## src/rtl/div_seq_ctrl_if.sv

```systemverilog
// Job interface of the divider sequencer.
//   cfg_valid / cfg_ready : job request handshake (accepted when both are high at a clk edge)
//   cfg_gap               : idle cycles between consecutive c_up pulses
//   cfg_periods           : dclk periods to run for the job
//   abort                 : stop the current job
//   busy                  : sequencer is not idle
//   done / aborted        : one-cycle completion pulses
//   per_cnt               : dclk periods completed in the current or last job
// master: the requesting control logic. slave: the sequencer.
interface div_seq_ctrl_if #(
    parameter int unsigned GW = 4,
    parameter int unsigned PW = 8
);
    logic          cfg_valid;
    logic          cfg_ready;
    logic [GW-1:0] cfg_gap;
    logic [PW-1:0] cfg_periods;
    logic          abort;
    logic          busy;
    logic          done;
    logic          aborted;
    logic [PW-1:0] per_cnt;

    modport master (
        output cfg_valid,
        output cfg_gap,
        output cfg_periods,
        output abort,
        input  cfg_ready,
        input  busy,
        input  done,
        input  aborted,
        input  per_cnt
    );

    modport slave (
        input  cfg_valid,
        input  cfg_gap,
        input  cfg_periods,
        input  abort,
        output cfg_ready,
        output busy,
        output done,
        output aborted,
        output per_cnt
    );
endinterface

```

## src/rtl/div_seq_ctrl.sv

```systemverilog
// Sequencer for a six-state one-hot event divider (one dclk period per 6 c_up pulses).
// A job is accepted over a valid/ready handshake; the sequencer clears the divider, paces
// c_up pulses with a programmable gap, counts dclk periods and reports done after the
// requested count, or aborted on request. It is the sole driver of the divider's c_up/clr.
// Ports:
//   clk    in   system clock, rising edge
//   rst_b  in   synchronous active-low reset
//   job    slave modport of div_seq_ctrl_if (config handshake, abort, status)
//   dclk   in   divider output, high while the divider sits in its first state
//   c_up   out  count pulse to the divider
//   clr    out  clear to the divider (forces it to its first state)
module div_seq_ctrl #(
    parameter int unsigned GW = 4,
    parameter int unsigned PW = 8
) (
    input  logic           clk,
    input  logic           rst_b,
    div_seq_ctrl_if.slave  job,
    input  logic           dclk,
    output logic           c_up,
    output logic           clr
);

    typedef enum logic [2:0] {
        StIdle,
        StClear,
        StRun,
        StDone,
        StAbort
    } state_e;

    localparam logic [PW:0] PerOne = {{PW{1'b0}}, 1'b1};

    state_e        state_q, state_d;
    logic [GW-1:0] gap_cnt_q, gap_cnt_d;
    logic [GW-1:0] cfg_gap_q, cfg_gap_d;
    logic [PW-1:0] cfg_per_q, cfg_per_d;
    logic [PW-1:0] per_cnt_q, per_cnt_d;
    logic          dclk_q, dclk_d;

    logic          rise;
    logic          last_period;
    logic [PW:0]   per_next_w;
    logic [PW-1:0] per_inc;

    logic          cfg_ready;
    logic          busy;
    logic          done;
    logic          aborted;

    // Period arithmetic is done one bit wider so the completion compare cannot wrap,
    // and the carry out doubles as the saturation flag.
    always_comb begin
        rise        = dclk & ~dclk_q;
        per_next_w  = {1'b0, per_cnt_q} + PerOne;
        last_period = (per_next_w == {1'b0, cfg_per_q});
        per_inc     = per_next_w[PW] ? per_cnt_q : per_next_w[PW-1:0];
    end

    always_comb begin
        state_d   = state_q;
        gap_cnt_d = gap_cnt_q;
        cfg_gap_d = cfg_gap_q;
        cfg_per_d = cfg_per_q;
        per_cnt_d = per_cnt_q;
        dclk_d    = dclk_q;
        c_up      = 1'b0;
        clr       = 1'b0;
        done      = 1'b0;
        aborted   = 1'b0;
        cfg_ready = 1'b0;
        busy      = (state_q != StIdle);

        unique case (state_q)
            StIdle: begin
                cfg_ready = 1'b1;
                // abort is deliberately not looked at here.
                if (job.cfg_valid) begin
                    cfg_gap_d = job.cfg_gap;
                    cfg_per_d = job.cfg_periods;
                    per_cnt_d = '0;
                    state_d   = StClear;
                end
            end

            StClear: begin
                clr       = 1'b1;
                gap_cnt_d = '0;
                // Divider is forced to its dclk-high state, so start the edge detector there.
                dclk_d    = 1'b1;
                if (job.abort) begin
                    state_d = StAbort;
                end else if (cfg_per_q == '0) begin
                    state_d = StDone;
                end else begin
                    state_d = StRun;
                end
            end

            StRun: begin
                dclk_d = dclk;
                // Suppress the pulse on the final rise so the divider is left at rest.
                c_up   = (gap_cnt_q == '0) && !(rise && last_period);
                if (gap_cnt_q == '0) begin
                    gap_cnt_d = cfg_gap_q;
                end else begin
                    gap_cnt_d = gap_cnt_q - 1'b1;
                end
                if (rise) begin
                    per_cnt_d = per_inc;
                end
                // Abort wins over completion in the same cycle.
                if (job.abort) begin
                    state_d = StAbort;
                end else if (rise && last_period) begin
                    state_d = StDone;
                end
            end

            StDone: begin
                done    = 1'b1;
                state_d = StIdle;
            end

            StAbort: begin
                clr     = 1'b1;
                aborted = 1'b1;
                state_d = StIdle;
            end

            default: begin
                state_d = StIdle;
            end
        endcase
    end

    always_ff @(posedge clk) begin
        if (!rst_b) begin
            state_q   <= StIdle;
            gap_cnt_q <= '0;
            cfg_gap_q <= '0;
            cfg_per_q <= '0;
            per_cnt_q <= '0;
            dclk_q    <= 1'b1;
        end else begin
            state_q   <= state_d;
            gap_cnt_q <= gap_cnt_d;
            cfg_gap_q <= cfg_gap_d;
            cfg_per_q <= cfg_per_d;
            per_cnt_q <= per_cnt_d;
            dclk_q    <= dclk_d;
        end
    end

    assign job.cfg_ready = cfg_ready;
    assign job.busy      = busy;
    assign job.done      = done;
    assign job.aborted   = aborted;
    assign job.per_cnt   = per_cnt_q;

endmodule
```

## src/flat_wrapper.sv

```systemverilog
// flat-port wrapper written by rule: the top's interface ports become plain ports
module div_seq_ctrl_flat 
#(
    parameter int unsigned GW = 4,
    parameter int unsigned PW = 8
)
  (clk, rst_b, dclk, c_up, clr, job_cfg_valid, job_cfg_gap, job_cfg_periods, job_abort, job_cfg_ready, job_busy, job_done, job_aborted, job_per_cnt);
  div_seq_ctrl_if #(.GW(GW), .PW(PW)) job_i ();
  input  logic clk;
  input  logic rst_b;
  input  logic dclk;
  output logic c_up;
  output logic clr;
  input wire logic [$bits(job_i.cfg_valid)-1:0] job_cfg_valid;
  input wire logic [$bits(job_i.cfg_gap)-1:0] job_cfg_gap;
  input wire logic [$bits(job_i.cfg_periods)-1:0] job_cfg_periods;
  input wire logic [$bits(job_i.abort)-1:0] job_abort;
  output wire logic [$bits(job_i.cfg_ready)-1:0] job_cfg_ready;
  output wire logic [$bits(job_i.busy)-1:0] job_busy;
  output wire logic [$bits(job_i.done)-1:0] job_done;
  output wire logic [$bits(job_i.aborted)-1:0] job_aborted;
  output wire logic [$bits(job_i.per_cnt)-1:0] job_per_cnt;
  assign job_i.cfg_valid = job_cfg_valid;
  assign job_i.cfg_gap = job_cfg_gap;
  assign job_i.cfg_periods = job_cfg_periods;
  assign job_i.abort = job_abort;
  assign job_cfg_ready = job_i.cfg_ready;
  assign job_busy = job_i.busy;
  assign job_done = job_i.done;
  assign job_aborted = job_i.aborted;
  assign job_per_cnt = job_i.per_cnt;
  div_seq_ctrl #(.GW(GW), .PW(PW)) u_core (.clk(clk), .rst_b(rst_b), .job(job_i), .dclk(dclk), .c_up(c_up), .clr(clr));
endmodule
```

## config.mk

```make
export PLATFORM = ihp-sg13g2
export DESIGN_NAME = div_seq_ctrl_flat
export DESIGN_NICKNAME = d
export VERILOG_FILES = /design/src/rtl/div_seq_ctrl_if.sv /design/src/rtl/div_seq_ctrl.sv /design/src/flat_wrapper.sv
export SDC_FILE = /design/constraint.sdc
export NUM_CORES = 1
export LEC_CHECK = 0
export BUFFER_PORTS_ARGS = -buffer_cell sg13g2_buf_2
export CAP_MARGIN = 20
export CORE_MARGIN = 22
export CORE_UTILIZATION = 57
export CTS_CLUSTER_SIZE = 6
export DETAILED_ROUTE_END_ITERATION = 8
export GPL_TIMING_DRIVEN = 0
export PLACE_DENSITY = 0.79
export SYNTH_ARGS = -nofsm -noshare
export SYNTH_HDL_FRONTEND = slang
export SYNTH_SLANG_ARGS = --single-unit
```

## constraint.sdc

```tcl
create_clock -name clk -period 1.39 [get_ports clk]
set_input_delay 0.2085 -clock clk [delete_from_list [all_inputs] [get_ports clk]]
set_output_delay 0.2085 -clock clk [all_outputs]
set_load 0.01 [all_outputs]
```

### After elaboration in Yosys (flattened, before gate mapping)

Cells that the tools add are included.

* flip-flop bits (word level): 28
* bits of input ports: 17
* output and inout port bits: 14

* bitwise operators: 2
* muxes and demuxes: 18
* $add $sub $neg: 2
* eq/ne operators: 9
* reduce and logical (&&, ||, !) cells: 13

Operators by type and width (count)
* 2-to-1 mux 8 bit: 3
* case mux 8 bit (2 select lines): 1
* 2-to-1 mux 3 bit: 4
* adder 8 x 1 -> 9 bit, second input constant: 1
* == test 9 x 8 -> 1 bit: 1
* case mux 3 bit (3 select lines): 1
* logical NOT 8 bit: 1
* case mux 4 bit (2 select lines): 1
* == test 3 x 2 -> 1 bit, second input constant: 2
* 2-to-1 mux 1 bit: 6
* logical NOT 4 bit: 1
* 2-to-1 mux 4 bit: 1
* inequality test 2 bit, second input constant: 2
* AND reduction 2 bit: 2
* AND reduction 4 bit: 1
* nonzero test 2 bit: 2
* subtractor 4 x 1 -> 4 bit, second input constant: 1
* == test 3 x 1 -> 1 bit, second input constant: 1
* == test 3 bit, second input constant: 1
* logical NOT 3 bit: 1
* inequality test 3 x 2 -> 1 bit, second input constant: 1
* nonzero test 3 bit: 1
* logical AND 1 bit: 2
* inequality test 2 x 1 -> 1 bit, second input constant: 1
* 5 further kinds: 5

### Depth between registers and ports, before layout

Gate-level depths: netlist (run 1).

* word-level depth: 6
* gate-level depth with buffers: 8
* depth with buffers taken out: 5

### Least setup slack after synthesis (run 1)

No wires, ideal clock.

* path type: register -> output
* start point: reg u_core.per_cnt_q[2] (netlist: u_core.job.per_cnt[2])
* end point: out c_up
* cell stages (with the launch flop): 7
* setup slack: 0.176 ns
* path buffers: 1
* required time: 1.182 ns
* data arrival time: 1.006 ns
* path through: dfrbpq_1 > and4_1 > buf_8 > nand3_1 > and4_1 > or2_1 > a21oi_1

* cells in the longest elaborated chain, start to end: 6

Ends and longest elaborated chain
* from (decl): RTL line div_seq_ctrl.sv:38 `logic [PW-1:0] per_cnt_q, per_cnt_d;`
* from (signal assigned): RTL line div_seq_ctrl.sv:150 `per_cnt_q <= per_cnt_d;`
* adder 8 x 1 -> 9 bit: RTL line div_seq_ctrl.sv:55 `per_next_w = {1'b0, per_cnt_q} + PerOne;`
* == test 9 x 8 -> 1 bit: RTL line div_seq_ctrl.sv:56 `last_period = (per_next_w == {1'b0, cfg_per_q});`
* logical AND 1 bit: RTL line div_seq_ctrl.sv:103 `c_up = (gap_cnt_q == '0) && !(rise && last_period);`
* logical NOT 1 bit: RTL line div_seq_ctrl.sv:103
* logical AND 1 bit: RTL line div_seq_ctrl.sv:103
* 2-to-1 mux 1 bit: RTL line div_seq_ctrl.sv:74 `unique case (state_q)`
* to (decl): RTL line flat_wrapper.sv:12 `output logic c_up;`

No other way between the ends.

### Worst setup path in the final report (run 1)

* start point: reg u_core.per_cnt_q[1] (netlist: u_core.job.per_cnt[1])
* end point: out c_up

The elaborated chain is that of the path after synthesis.

==> impl_metrics.json, run 1 <==
{
  "antennaDiodeCount": 0,
  "area_growth_pct": 25.6,
  "rsz0062_at_grt": "true",
  "ys_types": 33,
  "maxCapViolations": 0,
  "syn_area_per_cell_um2": 15.2,
  "io_pins": 31,
  "ir_worst_vdd_uv": 5680,
  "hold_path_class": "in -> reg",
  "synth_area_mm2": 0.00312,
  "relSlewSlack_pct": 89.7,
  "pwr-share-seq_pct": 66.9,
  "criticalPathCategory": "reg -> out",
  "p_leak_nw": 106,
  "first_global_vias": 1693,
  "drive_above_1_share_pct": 21.6,
  "critical_path.max_fanout": 7,
  "finalHoldViolCount": 0,
  "start_util_pct": 59.1,
  "synth_seq_area_share_pct": 44.0,
  "pwr_density_cell_mw_per_mm2": 442,
  "fanout_violations": 0,
  "p_clk_share_pct": 17.5,
  "p_switching_uw": 340,
  "layout.nets": 315,
  "antenna_found_initial": 0,
  "dpl_cell_area_mm2": 0.00365,
  "drc_errors": 0,
  "violations": "negative setup slack",
  "min_period_over_period_pct": 103,
  "synth-main-ff-cell": "dfrbpq_1",
  "dieHeight_um": 118,
  "grt_pass1_wl_um": 9730,
  "finalPower_mw": 1.73,
  "p_sw_share_pct": 19.7,
  "arrival_ps": 1230,
  "io_buffers": 30,
  "coreArea_mm2": 0.00527,
  "vias_per_cell": 5.49,
  "drt_iter0_drc": 114,
  "overflow": 0,
  "first_pass_iters": 4,
  "place_congestion": 0.522,
  "worst_pin_slew_ps": 260,
  "clock-root-buffer": "buf_4",
  "yosysWarningCount": 1,
  "final_area_mm2": 0.00392,
  "die-area_mm2": 0.0139,
  "die_x_um": 118,
  "worst_slack_ps": -48.0,
  "status": "finished with violations",
  "cts_hold_buffers": 0,
  "htreeDepth": 2,
  "routedWlPerCell_um": 20.6,
  "nWellTaps": 0,
  "grt_max_degree": 9,
  "grt_usage_pct": 6.17,
  "r2r_slack_ps": 110,
  "end_kind": "output pin",
  "cts_tree": "built",
  "totalWireLength_um": 6110,
  "comb_power_share_pct": 15.6,
  "cts_buffers": 5,
  "rows": 19,
  "slew_violations": 0,
  "clock_path_buffers": 2,
  "cp-start-kind": "flip-flop",
  "maxClockFrequency_mhz": 695,
  "ys_seq_elements": 28,
  "vias": 1625,
  "fin_crit_ps": 1440,
  "cts_sinks": 28,
  "worst-endpoint-required_ps": 1180,
  "insertion_delay_ps": 200,
  "dp_hpwl_um": 4490,
  "setup_violations": 1,
  "clkSlewWorstSetupHoldPaths_ps": 50,
  "place_ws_ps": -107,
  "cellInternalPower_mw": 1.39,
  "syn-instance-count": 205,
  "ant_nets": 0,
  "finClkSkew_ps": 3.64
}
[metal layers]
layer	vias up	track usage [%]	routed length, um
Metal2	696	15.8	3270
Metal1	895	-	-
Metal4	0	0.379	224
Metal3	34	9.34	2610
Metal5	-	0	0
[registers in the layout (all words and copies together), names as in the netlist]
name / flops
u_core.cfg_gap_q: 4
u_core.cfg_per_q: 8
u_core.job.per_cnt: 8
u_core.state_q: 3
u_core.dclk_q: 1
u_core.gap_cnt_q: 4
[logic make-up after synthesis]
family | share of synthesized area, %
compound gates | 14.5
xor+xnor | 3.26
flops | 44.0
other cells | 0.233
simple gates | 31.3
buf+inv | 6.75
[layout make-up]
class	instances	area [um2]
flip-flops and latches	28	1380
inverters	6	34.5
fillers	253	1360
plain buffers	11	152
repair buffers	60	508
tie cells	28	203
multi-input cells	158	1570
clock buffers	5	72.6
[cell usage after synthesis, types with 4 or more instances]
| master | number | area [um2] |
|---|---|---|
| nor2_1 | 14 | 102 |
| nor3_1 | 5 | 45.4 |
| xor2_1 | 4 | 58.1 |
| buf_1 | 4 | 29.0 |
| a221oi_1 | 4 | 58.1 |
| inv_1 | 5 | 27.2 |
| nand3_1 | 18 | 163 |
| nand2_1 | 19 | 138 |
| nand2b_1 | 9 | 81.6 |
| o21ai_1 | 18 | 163 |
| buf_8 | 4 | 94.3 |
| nor2b_1 | 10 | 90.7 |
| dfrbpq_1 | 28 | 1370 |
| or2_1 | 4 | 36.3 |
| a21oi_1 | 20 | 181 |
| nor4_1 | 6 | 65.3 |
[power by group through the flow]
stage               clock [mW]  combinational (mW)  sequential, mW
floorplan                    0               0.170            1.16
finish                   0.303               0.271            1.16
detailed placement           0               0.247            1.17
CTS                      0.307               0.256            1.16
global placement             0               0.235            1.17
global route             0.337               0.297            1.16
[critical path, cell delays in order (launching register included)]
cell and delay [ps]:
dfrbpq_2 220, and4_1 180, buf_8 90, xnor2_1 80, a221oi_1 110, nor4_2 170, a21oi_2 90, buf_2 90
[stage by stage]
| stage | util, % | setup TNS (ps) | std cells | hold WS (ps) |
|---|---|---|---|---|
| 2_1_floorplan | - | 0 | 232 | 267 |
| 3_3_place_gp | 68.0 | -3.36 | 262 | 288 |
| 3_5_place_dp | 69.1 | -598 | 270 | 294 |
| 4_1_cts | 72.6 | -102 | 288 | 172 |
| 5_1_grt | 74.3 | -175 | 296 | 169 |
| 6_report | 74.3 | -48.0 | 296 | 178 |
[placed cells by master, fill, tap and decap left out, types with 4 or more instances in the layout]
cell type,instances
nand3_1,18
dfrbpq_1,23
a21oi_1,19
nor4_1,4
nor2_1,14
buf_2,37
o21ai_1,18
a221oi_1,4
inv_1,5
nand2b_1,9
buf_4,9
dfrbpq_2,5
xor2_1,4
tiehi,28
or2_1,4
nor2b_1,10
buf_1,27
nor3_1,4
nand2_1,19
[path summary, 6_finish.rpt]
kind,depth (start not counted),end,startpoint
worst min-delay path,2,u_core.state_q[1]$_SDFFE_PN0P_,job_abort
worst max register to register,8,u_core.job.per_cnt[3]$_SDFFE_PN0P_,u_core.job.per_cnt[4]$_SDFFE_PN0P_
worst min register to register,2,u_core.cfg_gap_q[1]$_SDFFE_PN0P_,u_core.cfg_gap_q[1]$_SDFFE_PN0P_
worst max-delay path,7,c_up,u_core.job.per_cnt[1]$_SDFFE_PN0P_
[repair_timing]
action,in CTS,in global routing
setup buffers,14,9
resized for setup,10,9
pin swaps,4,7
setup endpoints to repair,10,18
No activity file was read; power rests on OpenSTA's default activity.
==> run 2, diff against run 1 <==
--- a/config.mk
+++ b/config.mk
@@ -12,7 +12,7 @@
 export CTS_CLUSTER_SIZE = 6
 export DETAILED_ROUTE_END_ITERATION = 8
 export GPL_TIMING_DRIVEN = 0
-export PLACE_DENSITY = 0.79
+export PLACE_DENSITY = 0.82
 export SYNTH_ARGS = -nofsm -noshare
 export SYNTH_HDL_FRONTEND = slang
 export SYNTH_SLANG_ARGS = --single-unit
==> constraint.sdc (replaced) <==
create_clock -name clk -period 1.55 [get_ports clk]
set_input_delay 0.2325 -clock clk [delete_from_list [all_inputs] [get_ports clk]]
set_output_delay 0.2325 -clock clk [all_outputs]
set_load 0.01 [all_outputs]
==> impl_metrics.json, run 2 (same netlist as run 1, synthesis figures left out) <==
{
  "clock_path_buffers": 2,
  "r2r_cells": 9,
  "relSlewSlack_pct": 89.7,
  "hold_path_depth": 2,
  "cp_num_cells": 9,
  "worst_r2r_endpoint": "u_core.job.per_cnt[3]$_SDFFE_PN0P_",
  "crit_buf_inv": 4,
  "hp-start": "job_abort",
  "arrival_ps": 1240,
  "finalNonFillerCells": 289,
  "antenna_found_initial": 0,
  "critical_path.max_fanout": 6,
  "cts_tree": "built",
  "dp_hpwl_um": 4490,
  "fin_crit_ps": 1480,
  "drive_above_1_share_pct": 20.4,
  "rows": 19,
  "cts_buffers": 5,
  "overflow": 0,
  "crit_start": "u_core.job.per_cnt[0]$_SDFFE_PN0P_",
  "place_ws_ps": 12.7,
  "grt_pass1_wl_um": 9780,
  "area_growth_pct": 23.7,
  "maxCapViolations": 0,
  "worst_slack_ps": 74.4,
  "worst-endpoint-required_ps": 1320,
  "criticalPathCategory": "reg -> out",
  "clkSlewWorstSetupHoldPaths_ps": 50,
  "first_pass_iters": 4,
  "start_util_pct": 59.1,
  "critical-path-top-delay-family": "simple AND/OR/NAND/NOR gates",
  "utilization_pct": 73.2,
  "min_period_over_period_pct": 95.2,
  "routedWlPerCell_um": 21.2,
  "r2r_slack_ps": 130,
  "crit_path_top_delay_cell": "dfrbpq_2",
  "finClkSkew_ps": 4.85,
  "io_buffers": 30,
  "die_x_um": 118,
  "worst_pin_slew_ps": 257,
  "nWellTaps": 0,
  "htreeDepth": 2,
  "ir_worst_vdd_uv": 4690,
  "ant_nets": 0,
  "vias_per_cell": 5.65,
  "slew_violations": 0,
  "setup_violations": 0,
  "p_leak_nw": 104,
  "pwr_density_cell_mw_per_mm2": 398,
  "fin_setup_tns_ps": 0,
  "insertion_delay_ps": 200,
  "whs_endpoint": "u_core.state_q[1]$_SDFFE_PN0P_",
  "drt_iter0_drc": 45,
  "final_area_mm2": 0.00386,
  "status": "completed",
  "cts_sinks": 28,
  "antennaDiodeCount": 0,
  "end_kind": "output pin",
  "rsz0062_at_grt": "true",
  "die-area_mm2": 0.0139,
  "grt_max_degree": 9,
  "drc_errors": 0,
  "vias": 1634,
  "totalWireLength_um": 6120,
  "dieHeight_um": 118,
  "cp_cell_sequence": "buf_8 -> and4_1 -> buf_8 -> nand3_1 -> buf_2 -> nor2_2 -> or2_1 -> a21oi_2 -> buf_2",
  "io_pins": 31,
  "layout.nets": 308,
  "clock-root-buffer": "buf_4",
  "place_inst": 270,
  "fanout_violations": 0,
  "dpl_cell_area_mm2": 0.00365,
  "cpPeakStageDelay_ps": 210,
  "final_common_cell": "buf_2",
  "first_global_vias": 1644,
  "hold_path_class": "in -> reg",
  "grt_usage_pct": 6.22,
  "cp-start-kind": "flip-flop",
  "finalHoldViolCount": 0,
  "maxClockFrequency_mhz": 678,
  "r2r_start": "u_core.job.per_cnt[4]$_SDFFE_PN0P_",
  "place_congestion": 0.524,
  "coreArea_mm2": 0.00527,
  "final_cell_mix": "buf_2 (33), tiehi (28), dfrbpq_1 (24), buf_1 (23)"
}
==> run 2: report_power, final <==
part	switching (mW)	internal, mW
Sequential	0.0202	1.02
Clock	0.150	0.120
Combinational	0.126	0.103
==> run 2: layer usage <==
| metal | up-vias | routed length (um) | GRT usage [%] | part of all wire, % |
|---|---|---|---|---|
| Metal1 | 882 | - | - | - |
| Metal2 | 718 | 3360 | 16.6 | 55 |
| Metal3 | 34 | 2630 | 9.27 | 43 |
| Metal4 | 0 | 125 | 0 | 2.0 |
| Metal5 | - | 0 | 0 | 0 |
==> run 2: area by class of cell <==
cell class                      count  area, um2
Buffer                             11        152
Clock buffer                        5       72.6
Fill cell                         278       1420
Inverter                            6       34.5
Multi-Input combinational cell    158       1550
Sequential cell                    28       1380
Tie cell                           28        203
Timing Repair Buffer               53        466
==> run 2: worst max path at each step <==
stage	to	slack, ps
final	c_up	70
after global routing	c_up	-9
after CTS	c_up	2
after detailed placement	c_up	10
after global placement	c_up	140
after floorplan	c_up	310
==> run 2: timing repair <==
| action | in CTS | in global routing |
|---|---|---|
| cloned | 0 | 0 |
| setup buffers | 8 | 7 |
| pin swaps | 4 | 4 |
| endpoints found under the setup margin | 2 | 1 |
| gates resized for setup | 9 | 5 |
| hold buffers | 0 | 0 |
==> run 2: metrics by stage <==
step | power [mW] | hold slack [ps]
after global routing | 1.59 | 199
after detailed placement | 1.27 | 296
after global placement | 1.26 | 287
after CTS | 1.54 | 196
final | 1.54 | 207
after floorplan | 1.20 | 272
